**config.mk**
```make
export PLATFORM = ihp-sg13g2
export DESIGN_NAME = pipe_stage_reg
export DESIGN_NICKNAME = d
export VERILOG_FILES = /design/src/rtl/pipe_pkg.sv /design/src/rtl/pipe_sat_counter.sv /design/src/rtl/pipe_stage_reg.sv
export SDC_FILE = /design/constraint.sdc
export NUM_CORES = 1
export LEC_CHECK = 0
export BUFFER_PORTS_ARGS = -buffer_cell sg13g2_buf_2
export CAP_MARGIN = 10
export CORE_MARGIN = 25
export CORE_UTILIZATION = 50
export DETAILED_ROUTE_END_ITERATION = 10
export PLACE_DENSITY = 0.77
export SLEW_MARGIN = 20
export SYNTH_ARGS = -nofsm -noshare
export SYNTH_HDL_FRONTEND = slang
export SYNTH_SLANG_ARGS = --single-unit
```
**constraint.sdc**
```tcl
create_clock -name clk -period 1.3 [get_ports clk]
set_input_delay 0.26 -clock clk [delete_from_list [all_inputs] [get_ports clk]]
set_output_delay 0.26 -clock clk [all_outputs]
set_load 0.005 [all_outputs]
```
**src/rtl/pipe_pkg.sv**
```systemverilog
// Shared types and per-stage bundle widths for the generic pipeline stage register.
package pipe_pkg;

  typedef enum logic [1:0] {
    EMPTY = 2'd0,
    ONE   = 2'd1,
    TWO   = 2'd2
  } pipe_state_t;

  // Bundle widths per stage boundary, so every instantiation of a given boundary agrees.
  localparam int IF_ID_CTRL_W  = 8;
  localparam int IF_ID_DATA_W  = 96;
  localparam int ID_EX_CTRL_W  = 16;
  localparam int ID_EX_DATA_W  = 160;
  localparam int EX_MEM_CTRL_W = 8;
  localparam int EX_MEM_DATA_W = 104;
  localparam int MEM_WB_CTRL_W = 4;
  localparam int MEM_WB_DATA_W = 69;
  localparam int PIPE_CNT_W    = 16;

endpackage

```
**src/rtl/pipe_sat_counter.sv**
```systemverilog
// Saturating event counter: counts cycles with inc=1 and holds at all-ones.
module pipe_sat_counter #(
  parameter int W = 16
) (
  input  logic         clk,
  input  logic         rst_n,
  input  logic         inc,
  output logic [W-1:0] count
);

  logic [W-1:0] count_q, count_d;

  always_comb begin
    count_d = count_q;
    if (inc && (count_q != {W{1'b1}})) begin
      count_d = count_q + W'(1);
    end
  end

  always_ff @(posedge clk) begin
    if (!rst_n) begin
      count_q <= '0;
    end else begin
      count_q <= count_d;
    end
  end

  assign count = count_q;

endmodule

```
**src/rtl/pipe_stage_reg.sv**
```systemverilog
// Generic pipeline stage register: valid/ready handshake, optional 2-entry skid buffer,
// flush-to-bubble and saturating stall/bubble counters.
module pipe_stage_reg
  import pipe_pkg::*;
#(
  parameter int CTRL_W = ID_EX_CTRL_W,
  parameter int DATA_W = ID_EX_DATA_W,
  parameter int SKID   = 1,
  parameter int CNT_W  = PIPE_CNT_W
) (
  input  logic              clk,
  input  logic              rst_n,
  input  logic              flush_i,
  input  logic              in_valid,
  output logic              in_ready,
  input  logic [CTRL_W-1:0] in_ctrl,
  input  logic [DATA_W-1:0] in_data,
  output logic              out_valid,
  input  logic              out_ready,
  output logic [CTRL_W-1:0] out_ctrl,
  output logic [DATA_W-1:0] out_data,
  output logic [CNT_W-1:0]  stall_cnt,
  output logic [CNT_W-1:0]  bubble_cnt
);

  pipe_state_t       state_q, state_d;
  logic [CTRL_W-1:0] m_ctrl_q, m_ctrl_d, s_ctrl_q, s_ctrl_d;
  logic [DATA_W-1:0] m_data_q, m_data_d, s_data_q, s_data_d;
  logic              in_xfer, out_xfer;

  assign out_valid = (state_q != EMPTY);
  assign in_xfer   = in_valid & in_ready & ~flush_i;
  assign out_xfer  = out_valid & out_ready;

  always_comb begin
    state_d  = state_q;
    m_ctrl_d = m_ctrl_q;
    m_data_d = m_data_q;
    s_ctrl_d = s_ctrl_q;
    s_data_d = s_data_q;
    if (flush_i) begin
      // Data is left stale; only the control bundle must become a bubble.
      state_d  = EMPTY;
      m_ctrl_d = '0;
      s_ctrl_d = '0;
    end else begin
      unique case (state_q)
        EMPTY: begin
          if (in_xfer) begin
            state_d  = ONE;
            m_ctrl_d = in_ctrl;
            m_data_d = in_data;
          end
        end
        ONE: begin
          if (in_xfer && out_xfer) begin
            m_ctrl_d = in_ctrl;
            m_data_d = in_data;
          end else if (in_xfer) begin
            state_d  = TWO;
            s_ctrl_d = in_ctrl;
            s_data_d = in_data;
          end else if (out_xfer) begin
            state_d = EMPTY;
          end
        end
        TWO: begin
          if (out_xfer) begin
            state_d  = ONE;
            m_ctrl_d = s_ctrl_q;
            m_data_d = s_data_q;
          end
        end
        default: state_d = EMPTY;
      endcase
    end
  end

  always_ff @(posedge clk) begin
    if (!rst_n) begin
      state_q  <= EMPTY;
      m_ctrl_q <= '0;
      m_data_q <= '0;
      s_ctrl_q <= '0;
      s_data_q <= '0;
    end else begin
      state_q  <= state_d;
      m_ctrl_q <= m_ctrl_d;
      m_data_q <= m_data_d;
      s_ctrl_q <= s_ctrl_d;
      s_data_q <= s_data_d;
    end
  end

  generate
    if (SKID != 0) begin : g_skid
      logic in_ready_q, in_ready_d;
      // Registered ready: the skid register absorbs the entry in flight when downstream stalls.
      assign in_ready_d = (state_d != TWO);
      always_ff @(posedge clk) begin
        if (!rst_n) begin
          in_ready_q <= 1'b1;
        end else begin
          in_ready_q <= in_ready_d;
        end
      end
      assign in_ready = in_ready_q;
    end else begin : g_no_skid
      assign in_ready = ~out_valid | out_ready;
    end
  endgenerate

  assign out_ctrl = out_valid ? m_ctrl_q : '0;
  assign out_data = m_data_q;

  pipe_sat_counter #(.W(CNT_W)) u_stall_cnt (
    .clk   (clk),
    .rst_n (rst_n),
    .inc   (out_valid & ~out_ready),
    .count (stall_cnt)
  );

  pipe_sat_counter #(.W(CNT_W)) u_bubble_cnt (
    .clk   (clk),
    .rst_n (rst_n),
    .inc   (~out_valid),
    .count (bubble_cnt)
  );

endmodule

```
==> results.json, run 1 <==
{
  "status": "complete, but fails checks",
  "violations": "setup timing",
  "cts_tree": "built",
  "die_h_microns": 315,
  "numClockSinks": 387,
  "crit_top_cell": "buf_16",
  "root_buffer": "buf_8",
  "grt_antenna_before_repair": 0,
  "drt_first_pass_iters": 5,
  "path_delay_family": "buffers and inverters",
  "fp.dieW_microns": 315,
  "drv_fanout": 0,
  "pwr-share-clk": 0.361,
  "tap_cells": 0,
  "path_buf_inv": 4,
  "synth-seq-area-share": 0.539,
  "slowest_stage": "dfrbpq_2",
  "antenna_cells": 0,
  "grt_pass1_wl_microns": 128000,
  "dieArea_sq_um": 99400,
  "drt_iter0_drc": 1052,
  "start_kind": "flip-flop",
  "drv_cap": 0,
  "start_util": 0.510,
  "synth-seq-cells": 387,
  "gp_congestion": 0.583,
  "seqPwrFrac": 0.577,
  "hold_path.class": "in2reg",
  "syn_inst": 2033,
  "clk_pin_slew_ns": 0.03,
  "io_pins": 391,
  "grt_max_degree": 9,
  "wl_microns": 86700,
  "ys_warn_count": 1,
  "powerDensity_nw_per_um2": 616,
  "holdCritStartpoint": "in_data[21]",
  "numCtsBuffers": 58,
  "syn2layout_area_growth_pct": 33.0,
  "cp.arrival_ns": 1.54,
  "vias": 17200,
  "core_sq_um": 69000,
  "grt_use_total": 0.110,
  "finClkSkew_ns": 0.0122,
  "startpoint": "in_ready",
  "cp_data_required_time_ns": 1.48,
  "wl_per_cell_microns": 28.8,
  "critical_path.cell_chain": "nand3b_1 -> buf_4 -> nor3_2 -> o21ai_1 -> buf_8 -> buf_16 -> buf_16 -> a221oi_1",
  "fmax_mhz": 735,
  "fin_crit_ns": 1.36,
  "nets": 3183,
  "dp_hpwl_microns": 69100,
  "rr_startpoint": "in_ready",
  "clk_latency_ns": 0.35,
  "ys.flop_type": "dfrbpq_1",
  "power_leakage_nw": 1720,
  "hold_viol": 0,
  "ctsLongestPathBuffers": 3,
  "setup_viol": 48,
  "crit_fanout": 8,
  "slew_headroom": 0.896,
  "p_comb_frac": 0.062,
  "setup_ws_ns": -0.0612,
  "htree_levels": 3,
  "fin_crit_sh": 1.05,
  "max_stage_delay_ns": 0.20,
  "drc_errors": 0,
  "synth_area_leaders": "dfrbpq_1 (54%), mux2_1 (9.0%), nand2_1 (7.6%), a221oi_1 (7.4%), a21oi_1 (4.9%)",
  "dp_slack_ns": -0.207,
  "ys_types": 32,
  "yosys.area.top_type_share": 0.539,
  "synth_top_cell_by_area": "dfrbpq_1",
  "grt_overflow": 0,
  "slew_violations": 0,
  "ir_drop_uv": 57500,
  "rsz0062_at_grt": "true",
  "swShare": 0.161,
  "drive_above_1_share": 0.218,
  "worstSetupEndpointType": "flip-flop",
  "netlist_area_sq_um": 35200,
  "p_int_w": 0.0242,
  "p_sw_w": 0.00463,
  "io_buffer_count": 390,
  "synth.most_common_cell": "dfrbpq_1",
  "worst_slew_pin_slew_ns": 0.262,
  "crit_type": "reg2reg",
  "syn_area_per_cell_sq_um": 17.3,
  "rows": 69,
  "whs_ns": 0.0875,
  "drtAntennaViolNets": 0,
  "fillerInstances": 3216,
  "netlist_top_cells_count": "dfrbpq_1 (387), nand2_1 (366), nor2_1 (191)",
  "grt_pass1_vias": 17700,
  "viasPerCell": 5.71,
  "cts_hold_buffers": 0
}
==> metal layers <==
layer / vias to the layer above / wire length [microns] / track usage
Metal2: 7988 / 46300 / 0.277
Metal4: 2 / 2960 / 0.00504
Metal1: 8779 / - / -
Metal3: 396 / 37400 / 0.170
Metal5: - / 3 / 0.000346
==> cells in the final DEF (no fill, tap or decap), drive strengths merged <==
cell type  count
nor4          11
nor3          52
or2            3
nand2b         2
and2          43
and4           3
dfrbpq       387
nand3          7
nand2        366
nand3b         3
or4            2
mux2         175
o21ai         10
a221oi       179
and3           4
nor2b          2
a21oi        189
or3            6
buf          793
inv          181
tiehi        387
a22oi          1
nand4         11
nor2         191
==> registers in the layout, summed over array words and instances, names as in the netlist <==
name and count:
m_ctrl_q 16, u_bubble_cnt.count 16, state_q 2, in_ready 1, out_data 160, s_data_q 160, u_stall_cnt.count 16, s_ctrl_q 16
==> logic make-up after synthesis <==
family | Yosys count | synth area share
and+or+nand+nor | 706 | 0.158
AOI/OAI and AO/OA | 379 | 0.125
other | 1 | 0.000206
DFF | 387 | 0.539
muxes | 175 | 0.0903
buffers and inverters | 385 | 0.0874
==> power by group through the flow <==
| stage | Clock [W] | Combinational, W | Sequential [W] |
|---|---|---|---|
| global route | 0.0109 | 0.00196 | 0.0166 |
| CTS | 0.0105 | 0.00170 | 0.0166 |
| detailed placement | 0 | 0.00164 | 0.0168 |
| finish | 0.0104 | 0.00178 | 0.0166 |
| floorplan | 0 | 0.000833 | 0.0167 |
| global placement | 0 | 0.00160 | 0.0167 |
==> per-stage QoR <==
| stage | cells | setup TNS (ns) | cell area (sq um) | util | power (W) |
|---|---|---|---|---|---|
| final | 3008 | -0.845 | 46800 | 0.678 | 0.0288 |
| after global routing | 3008 | -17.01 | 46800 | 0.678 | 0.0295 |
| after CTS | 3000 | -0.392 | 46300 | 0.671 | 0.0288 |
| after detailed placement | 2925 | -46.02 | 43000 | 0.623 | 0.0184 |
| after global placement | 2925 | -44.18 | 43000 | 0.623 | 0.0183 |
| after floorplan | 2419 | -0.444 | 38000 | - | 0.0176 |
==> path summary, 6_finish.rpt <==
check                                     to  slack [ns]  cells past startpoint
worst max register to register  out_data[79]       -0.06                      8
worst min-delay path            s_data_q[21]        0.09                      3
worst min register to register  s_data_q[52]        0.30                      2
worst max-delay path            out_data[79]       -0.06                      8
==> layout make-up <==
| class | instances | area (sq um) | area share |
|---|---|---|---|
| inverters | 181 | 992 | 0.0212 |
| multi-input cells | 1260 | 13200 | 0.282 |
| tie cells | 387 | 2810 | 0.0600 |
| flip-flops and latches | 387 | 19000 | 0.405 |
| clock buffers | 66 | 2800 | 0.0598 |
| repair buffers | 727 | 8010 | 0.171 |
==> tightest hold or removal path: stages <==
cell     delay, ns
buf_2         0.06
nand2_1       0.03
a21oi_1       0.05
==> timing repair <==
action	4_1_cts	5_1_grt
resized for setup	57	56
setup buffers	10	11
setup endpoints to repair	343	352
gates cloned	0	0
endpoints found under the hold margin	0	0
pin swaps	54	83
(Power assumes the default switching activity.)
==> inputs of run 2 (changes only) <==
CORE_MARGIN = default   (was 25)
PLACE_DENSITY = 0.78   (was 0.77)
SYNTH_HIERARCHICAL = 1   (was default)
==> run 2 against run 1 <==
Against the previous run:
- the flow still finishes with violations (setup timing)
- count of clock-buffer cells in the layout unchanged
- cell count down 0.83%
- synthesized cell count down 2.5%
- power up 2.6%
- critical path depth unchanged
- sequential power about the same
- global-route usage up 0.37 points
- maximum frequency up 0.57%
- sequential cell count unchanged
- critical endpoint is now out_data[78]
==> results.json, run 2 <==
{
  "status": "complete, but fails checks",
  "violations": "setup timing",
  "grt_max_degree": 9,
  "drt_first_pass_iters": 5,
  "core_sq_um": 68500,
  "netlist_top_cells_count": "dfrbpq_1 (387), nand2_1 (365), inv_1 (205)",
  "synth.most_common_cell": "dfrbpq_1",
  "cp_data_required_time_ns": 1.48,
  "rows": 69,
  "grt_overflow": 0,
  "yosys.area.top_type_share": 0.548,
  "tns_ns": -0.322,
  "clk_latency_ns": 0.35,
  "grt_pass1_wl_microns": 121000,
  "rr_startpoint": "state_q[1]",
  "vias": 17100,
  "crit_fanout": 8,
  "dp_hpwl_microns": 64300,
  "syn2layout_area_growth_pct": 34.6,
  "synth_top_cell_by_area": "dfrbpq_1",
  "power_leakage_nw": 1730,
  "cts_tree": "built",
  "syn_area_per_cell_sq_um": 17.5,
  "worst_slew_pin_slew_ns": 0.227,
  "endpoint": "out_data[78]",
  "ys_warn_count": 5,
  "synth_area_leaders": "dfrbpq_1 (55%), mux2_1 (8.5%), nand2_1 (7.7%), a221oi_1 (7.5%), a21oi_1 (5.3%)",
  "die_h_microns": 298,
  "rsz0062_at_grt": "true",
  "fmax_mhz": 739,
  "netlist_area_sq_um": 34600,
  "cp.arrival_ns": 1.54,
  "place_area_sq_um": 42500,
  "start_util": 0.505,
  "htree_levels": 3,
  "viasPerCell": 5.75,
  "drv_fanout": 0,
  "slew_headroom": 0.909,
  "start_kind": "flip-flop",
  "postLayoutCoreUtil": 0.680,
  "io_buffer_count": 390,
  "slew_violations": 0,
  "ys_types": 31,
  "synth-seq-cells": 387,
  "critical_path.cell_chain": "nor2_2 -> inv_2 -> o21ai_1 -> o21ai_1 -> buf_8 -> buf_16 -> buf_16 -> a221oi_1",
  "slowest_stage": "dfrbpq_2",
  "fp.dieW_microns": 298,
  "ys.flop_type": "dfrbpq_1",
  "antenna_cells": 0,
  "worstSetupEndpointType": "flip-flop",
  "numCtsBuffers": 58,
  "gp_congestion": 0.551,
  "wl_microns": 80600,
  "drv_cap": 0,
  "numClockSinks": 387,
  "clk_pin_slew_ns": 0.03,
  "drtAntennaViolNets": 0,
  "fin_crit_ns": 1.35,
  "hold_path.class": "in2reg",
  "io_pins": 391,
  "grt_use_total": 0.114,
  "dieArea_sq_um": 88900,
  "cts_hold_buffers": 0,
  "setup_ws_ns": -0.0535,
  "design_area_sq_um": 46600,
  "grt_pass1_vias": 17300,
  "setup_viol": 17,
  "powerDensity_nw_per_um2": 634,
  "r2r-end": "out_data[78]",
  "drive_above_1_share": 0.219,
  "crit_type": "reg2reg",
  "ir_drop_uv": 12800,
  "grt_antenna_before_repair": 0,
  "fillerInstances": 3084,
  "syn_inst": 1982,
  "r2r.worst_path.cells": 8,
  "ctsLongestPathBuffers": 3,
  "drc_errors": 0,
  "tap_cells": 0,
  "mostFrequentLayoutCell": "buf_2",
  "rrSetupSlack_ns": -0.05,
  "drt_iter0_drc": 1251,
  "hold_viol": 0,
  "max_stage_delay_ns": 0.20,
  "finClkSkew_ns": 0.0112,
  "nets": 3158,
  "synth-seq-area-share": 0.548,
  "root_buffer": "buf_8",
  "final_cell_mix": "buf_2 (451), tiehi (387), dfrbpq_1 (385), nand2_1 (364), inv_1 (205)",
  "fin_crit_sh": 1.04,
  "power_w": 0.0295,
  "startpoint": "state_q[1]",
  "wl_per_cell_microns": 27.0
}
[run 2: cell count changes after synthesis, moves of 13 or more]
cell,before,now
nor3_1,51,8
buf_8,15,28
buf_4,26,5
buf_1,90,72
buf_2,72,58
o21ai_1,10,39
and2_1,43,14
a21oi_1,189,202
inv_1,180,205
[run 2: area by class of cell]
class	instances	area [sq um]	share of cell area
clock buffers	66	2800	0.0601
inverters	206	1120	0.0241
multi-input cells	1222	12700	0.274
flip-flops and latches	387	19000	0.407
tie cells	387	2810	0.0603
repair buffers	715	8130	0.175
[run 2: worst max-delay path, delay by kind of cell (launching register included)]
family	cells	cell delay (ns)
AO/OA/AOI/OAI	3	0.49
flip-flops	1	0.20
buffers and inverters	4	0.37
AND/OR/NAND/NOR	1	0.11
[run 2: worst min path at each step]
stage	start	to	cells past startpoint
finish	in_data[53]	s_data_q[53]	3
global route	in_data[43]	s_data_q[43]	3
CTS	in_data[53]	s_data_q[53]	3
detailed placement	s_data_q[108]	s_data_q[108]	2
global placement	s_data_q[63]	s_data_q[63]	2
floorplan	s_data_q[0]	s_data_q[0]	2
[run 2: what timing repair did]
| action | 4_1_cts | 5_1_grt |
|---|---|---|
| hold endpoints to repair | 0 | 0 |
| pin swaps | 18 | 120 |
| endpoints found under the setup margin | 192 | 229 |
| setup buffers | 15 | 8 |
| gates resized for setup | 35 | 92 |
| cloned | 0 | 0 |
[run 2: cells by family after synthesis]
logic type / Yosys count / share of synthesized area
multiplexers: 163 / 0.0855
AND/OR/NAND/NOR: 639 / 0.143
AO/OA/AOI/OAI: 420 / 0.138
other: 3 / 0.000629
flip-flops: 387 / 0.548
buffers and inverters: 370 / 0.0853
[run 2: metal layers]
| layer | wire (microns) | GRT usage | share of wire | vias up |
|---|---|---|---|---|
| Metal5 | 18 | 0 | 0.00022 | - |
| Metal2 | 44100 | 0.295 | 0.55 | 7922 |
| Metal3 | 32900 | 0.171 | 0.41 | 554 |
| Metal1 | - | - | - | 8671 |
| Metal4 | 3550 | 0.00336 | 0.044 | 2 |
[run 2: power breakdown]
group          switching [W]  internal [W]
registers           0.000184        0.0167
clock network        0.00354       0.00683
logic                0.00117       0.00112
[run 2: per-stage QoR]
step | cells | hold WS, ns | worst slack, ns
floorplan | 2366 | 0.277 | 0.0190
global placement | 2895 | 0.282 | -0.0652
detailed placement | 2898 | 0.289 | -0.308
CTS | 2977 | 0.0465 | -0.0337
global route | 2983 | 0.0367 | -0.116
finish | 2983 | 0.0884 | -0.0535
==> inputs of run 3 (changes only) <==
CELL_PAD_IN_SITES_DETAIL_PLACEMENT = 1   (was default)
CELL_PAD_IN_SITES_GLOBAL_PLACEMENT = 2   (was default)
CORE_UTILIZATION = 34   (was 50)
PLACE_DENSITY = default   (was 0.78)
PLACE_DENSITY_LB_ADDON = 0.1   (was default)
RECOVER_POWER = 100   (was default)
==> run 3 against run 2 <==
Against the previous run:
- the flow still finishes with violations (setup timing)
- sequential cell count is the same
- register-to-register slack improved by 0.04 ns
- combinational power is 3% higher
- worst hold slack better by 0.056 ns
- power increased by 2.7%
- non-clock buffer count is 24 higher
- largest cell class unchanged
- sequential share of layout area fell by 0.61 points
- maximum frequency is 3.3% higher
- via count decreased by 6.7%
- die area is 41% higher
==> results.json, run 3 (synthesis results as in run 2) <==
{
  "gp_congestion": 0.563,
  "grt_pass1_vias": 18000,
  "drv_fanout": 0,
  "mostFrequentLayoutCell": "tiehi",
  "die_h_microns": 354,
  "clk_latency_ns": 0.29,
  "setup_ws_ns": -0.0109,
  "powerDensity_nw_per_um2": 642,
  "dp_hpwl_microns": 74800,
  "crit_fanout": 8,
  "pwr-share-clk": 0.366,
  "slew_headroom": 0.897,
  "worst_slew_pin_slew_ns": 0.258,
  "io_pins": 391,
  "cts_hold_buffers": 0,
  "tap_cells": 0,
  "seqPwrFrac": 0.556,
  "p_int_w": 0.0252,
  "antenna_cells": 0,
  "core_sq_um": 101000,
  "ctsLongestPathBuffers": 3,
  "swShare": 0.170,
  "r2r.worst_path.cells": 10,
  "grt_pass1_wl_microns": 137000,
  "grt_antenna_before_repair": 0,
  "dp_slack_ns": -0.241,
  "tns_ns": -0.0203,
  "r2r-end": "out_data[96]",
  "status": "complete, but fails checks",
  "drv_cap": 0,
  "cp.arrival_ns": 1.45,
  "wl_microns": 91700,
  "endpoint": "out_data[96]",
  "numCtsBuffers": 58,
  "htree_levels": 3,
  "nets": 3182,
  "hold_path.class": "in2reg",
  "wl_per_cell_microns": 30.5,
  "drc_errors": 0,
  "fin_crit_sh": 1.01,
  "final_cell_mix": "tiehi (387), dfrbpq_1 (384), nand2_1 (358), buf_1 (327), buf_2 (257)",
  "power_leakage_nw": 3400,
  "rows": 84,
  "numClockSinks": 387,
  "power_w": 0.0303,
  "drtAntennaViolNets": 0,
  "grt_overflow": 0,
  "drive_above_1_share": 0.174,
  "drt_iter0_drc": 724,
  "rsz0062_at_grt": "true",
  "hold_viol": 0,
  "dieArea_sq_um": 125000,
  "postLayoutCoreUtil": 0.467,
  "fp.dieW_microns": 354,
  "rr_startpoint": "state_q[0]",
  "fmax_mhz": 763,
  "cp_data_required_time_ns": 1.43,
  "rrSetupSlack_ns": -0.01,
  "syn2layout_area_growth_pct": 36.7,
  "ir_drop_uv": 12400,
  "crit_type": "reg2reg",
  "design_area_sq_um": 47300,
  "grt_max_degree": 9,
  "root_buffer": "buf_16",
  "fin_crit_ns": 1.31,
  "start_kind": "flip-flop",
  "finClkSkew_ns": 0.00646,
  "io_buffer_count": 390,
  "clk_pin_slew_ns": 0.03,
  "vias": 16000,
  "startpoint": "state_q[0]",
  "violations": "setup timing",
  "slew_violations": 0,
  "p_sw_w": 0.00514,
  "grt_use_total": 0.0939,
  "p_comb_frac": 0.078,
  "setup_viol": 3,
  "cts_tree": "built",
  "place_area_sq_um": 43300,
  "drt_first_pass_iters": 5,
  "worstSetupEndpointType": "flip-flop",
  "viasPerCell": 5.32,
  "start_util": 0.342
}
[run 3: cell count changes in the layout (fill, tap and decap cells not counted), moves of 11 or more]
cell,delta
buf_1,+178
nor2_1,-13
buf_8,+19
nor2_2,+13
buf_16,+11
buf_2,-194
[run 3: worst min path at each step]
stage / startpoint / end / slack (ns) / cells after the start
floorplan: s_data_q[0] / s_data_q[0] / 0.28 / 2
global placement: s_data_q[77] / s_data_q[77] / 0.28 / 2
detailed placement: s_data_q[156] / s_data_q[156] / 0.29 / 2
CTS: in_data[67] / s_data_q[67] / 0.08 / 3
global route: in_data[67] / s_data_q[67] / 0.08 / 3
finish: in_data[132] / s_data_q[132] / 0.14 / 3
[run 3: layout make-up]
class	instances	area [sq um]
Tie cell	387	2810
Inverter	206	1130
Fill cell	6906	53900
Multi-Input combinational cell	1222	12800
Timing Repair Buffer	739	8560
Sequential cell	387	19000
Clock buffer	66	2990
[run 3: worst max-delay path: stages, from the launching register on]
cell and delay [ns]:
dfrbpq_2 0.20, nor2_2 0.05, buf_8 0.08, inv_4 0.03
o21ai_1 0.07, buf_1 0.09, or2_2 0.20, buf_16 0.12
buf_8 0.10, buf_8 0.08, a221oi_1 0.15
[run 3: layer usage]
metal   wire, microns  GRT usage  share of wire  up-vias
Metal1              -          -              -     8747
Metal2          44200      0.200           0.48     7196
Metal3          47200      0.177           0.52       61
Metal4            257          0         0.0028        0
Metal5              0          0              0        -
[run 3: what timing repair did]
| action | in CTS | in global routing |
|---|---|---|
| endpoints found under the setup margin | 355 | 342 |
| pin swaps | 28 | 130 |
| resized for setup | 35 | 105 |
| setup buffers | 10 | 10 |
[run 3: stage by stage]
| step | hold slack, ns | instances |
|---|---|---|
| after floorplan | 0.277 | 2366 |
| after global placement | 0.283 | 2923 |
| after detailed placement | 0.288 | 2924 |
| after CTS | 0.0808 | 2999 |
| after global routing | 0.0805 | 3007 |
| final | 0.145 | 3007 |
[run 3: power by group through the flow]
stage          registers, W  clock network [W]  logic (W)
2_1_floorplan        0.0170                  0    0.00102
3_3_place_gp         0.0170                  0    0.00217
3_5_place_dp         0.0170                  0    0.00221
4_1_cts              0.0169             0.0113    0.00228
5_1_grt              0.0169             0.0118    0.00261
6_report             0.0169             0.0111    0.00236
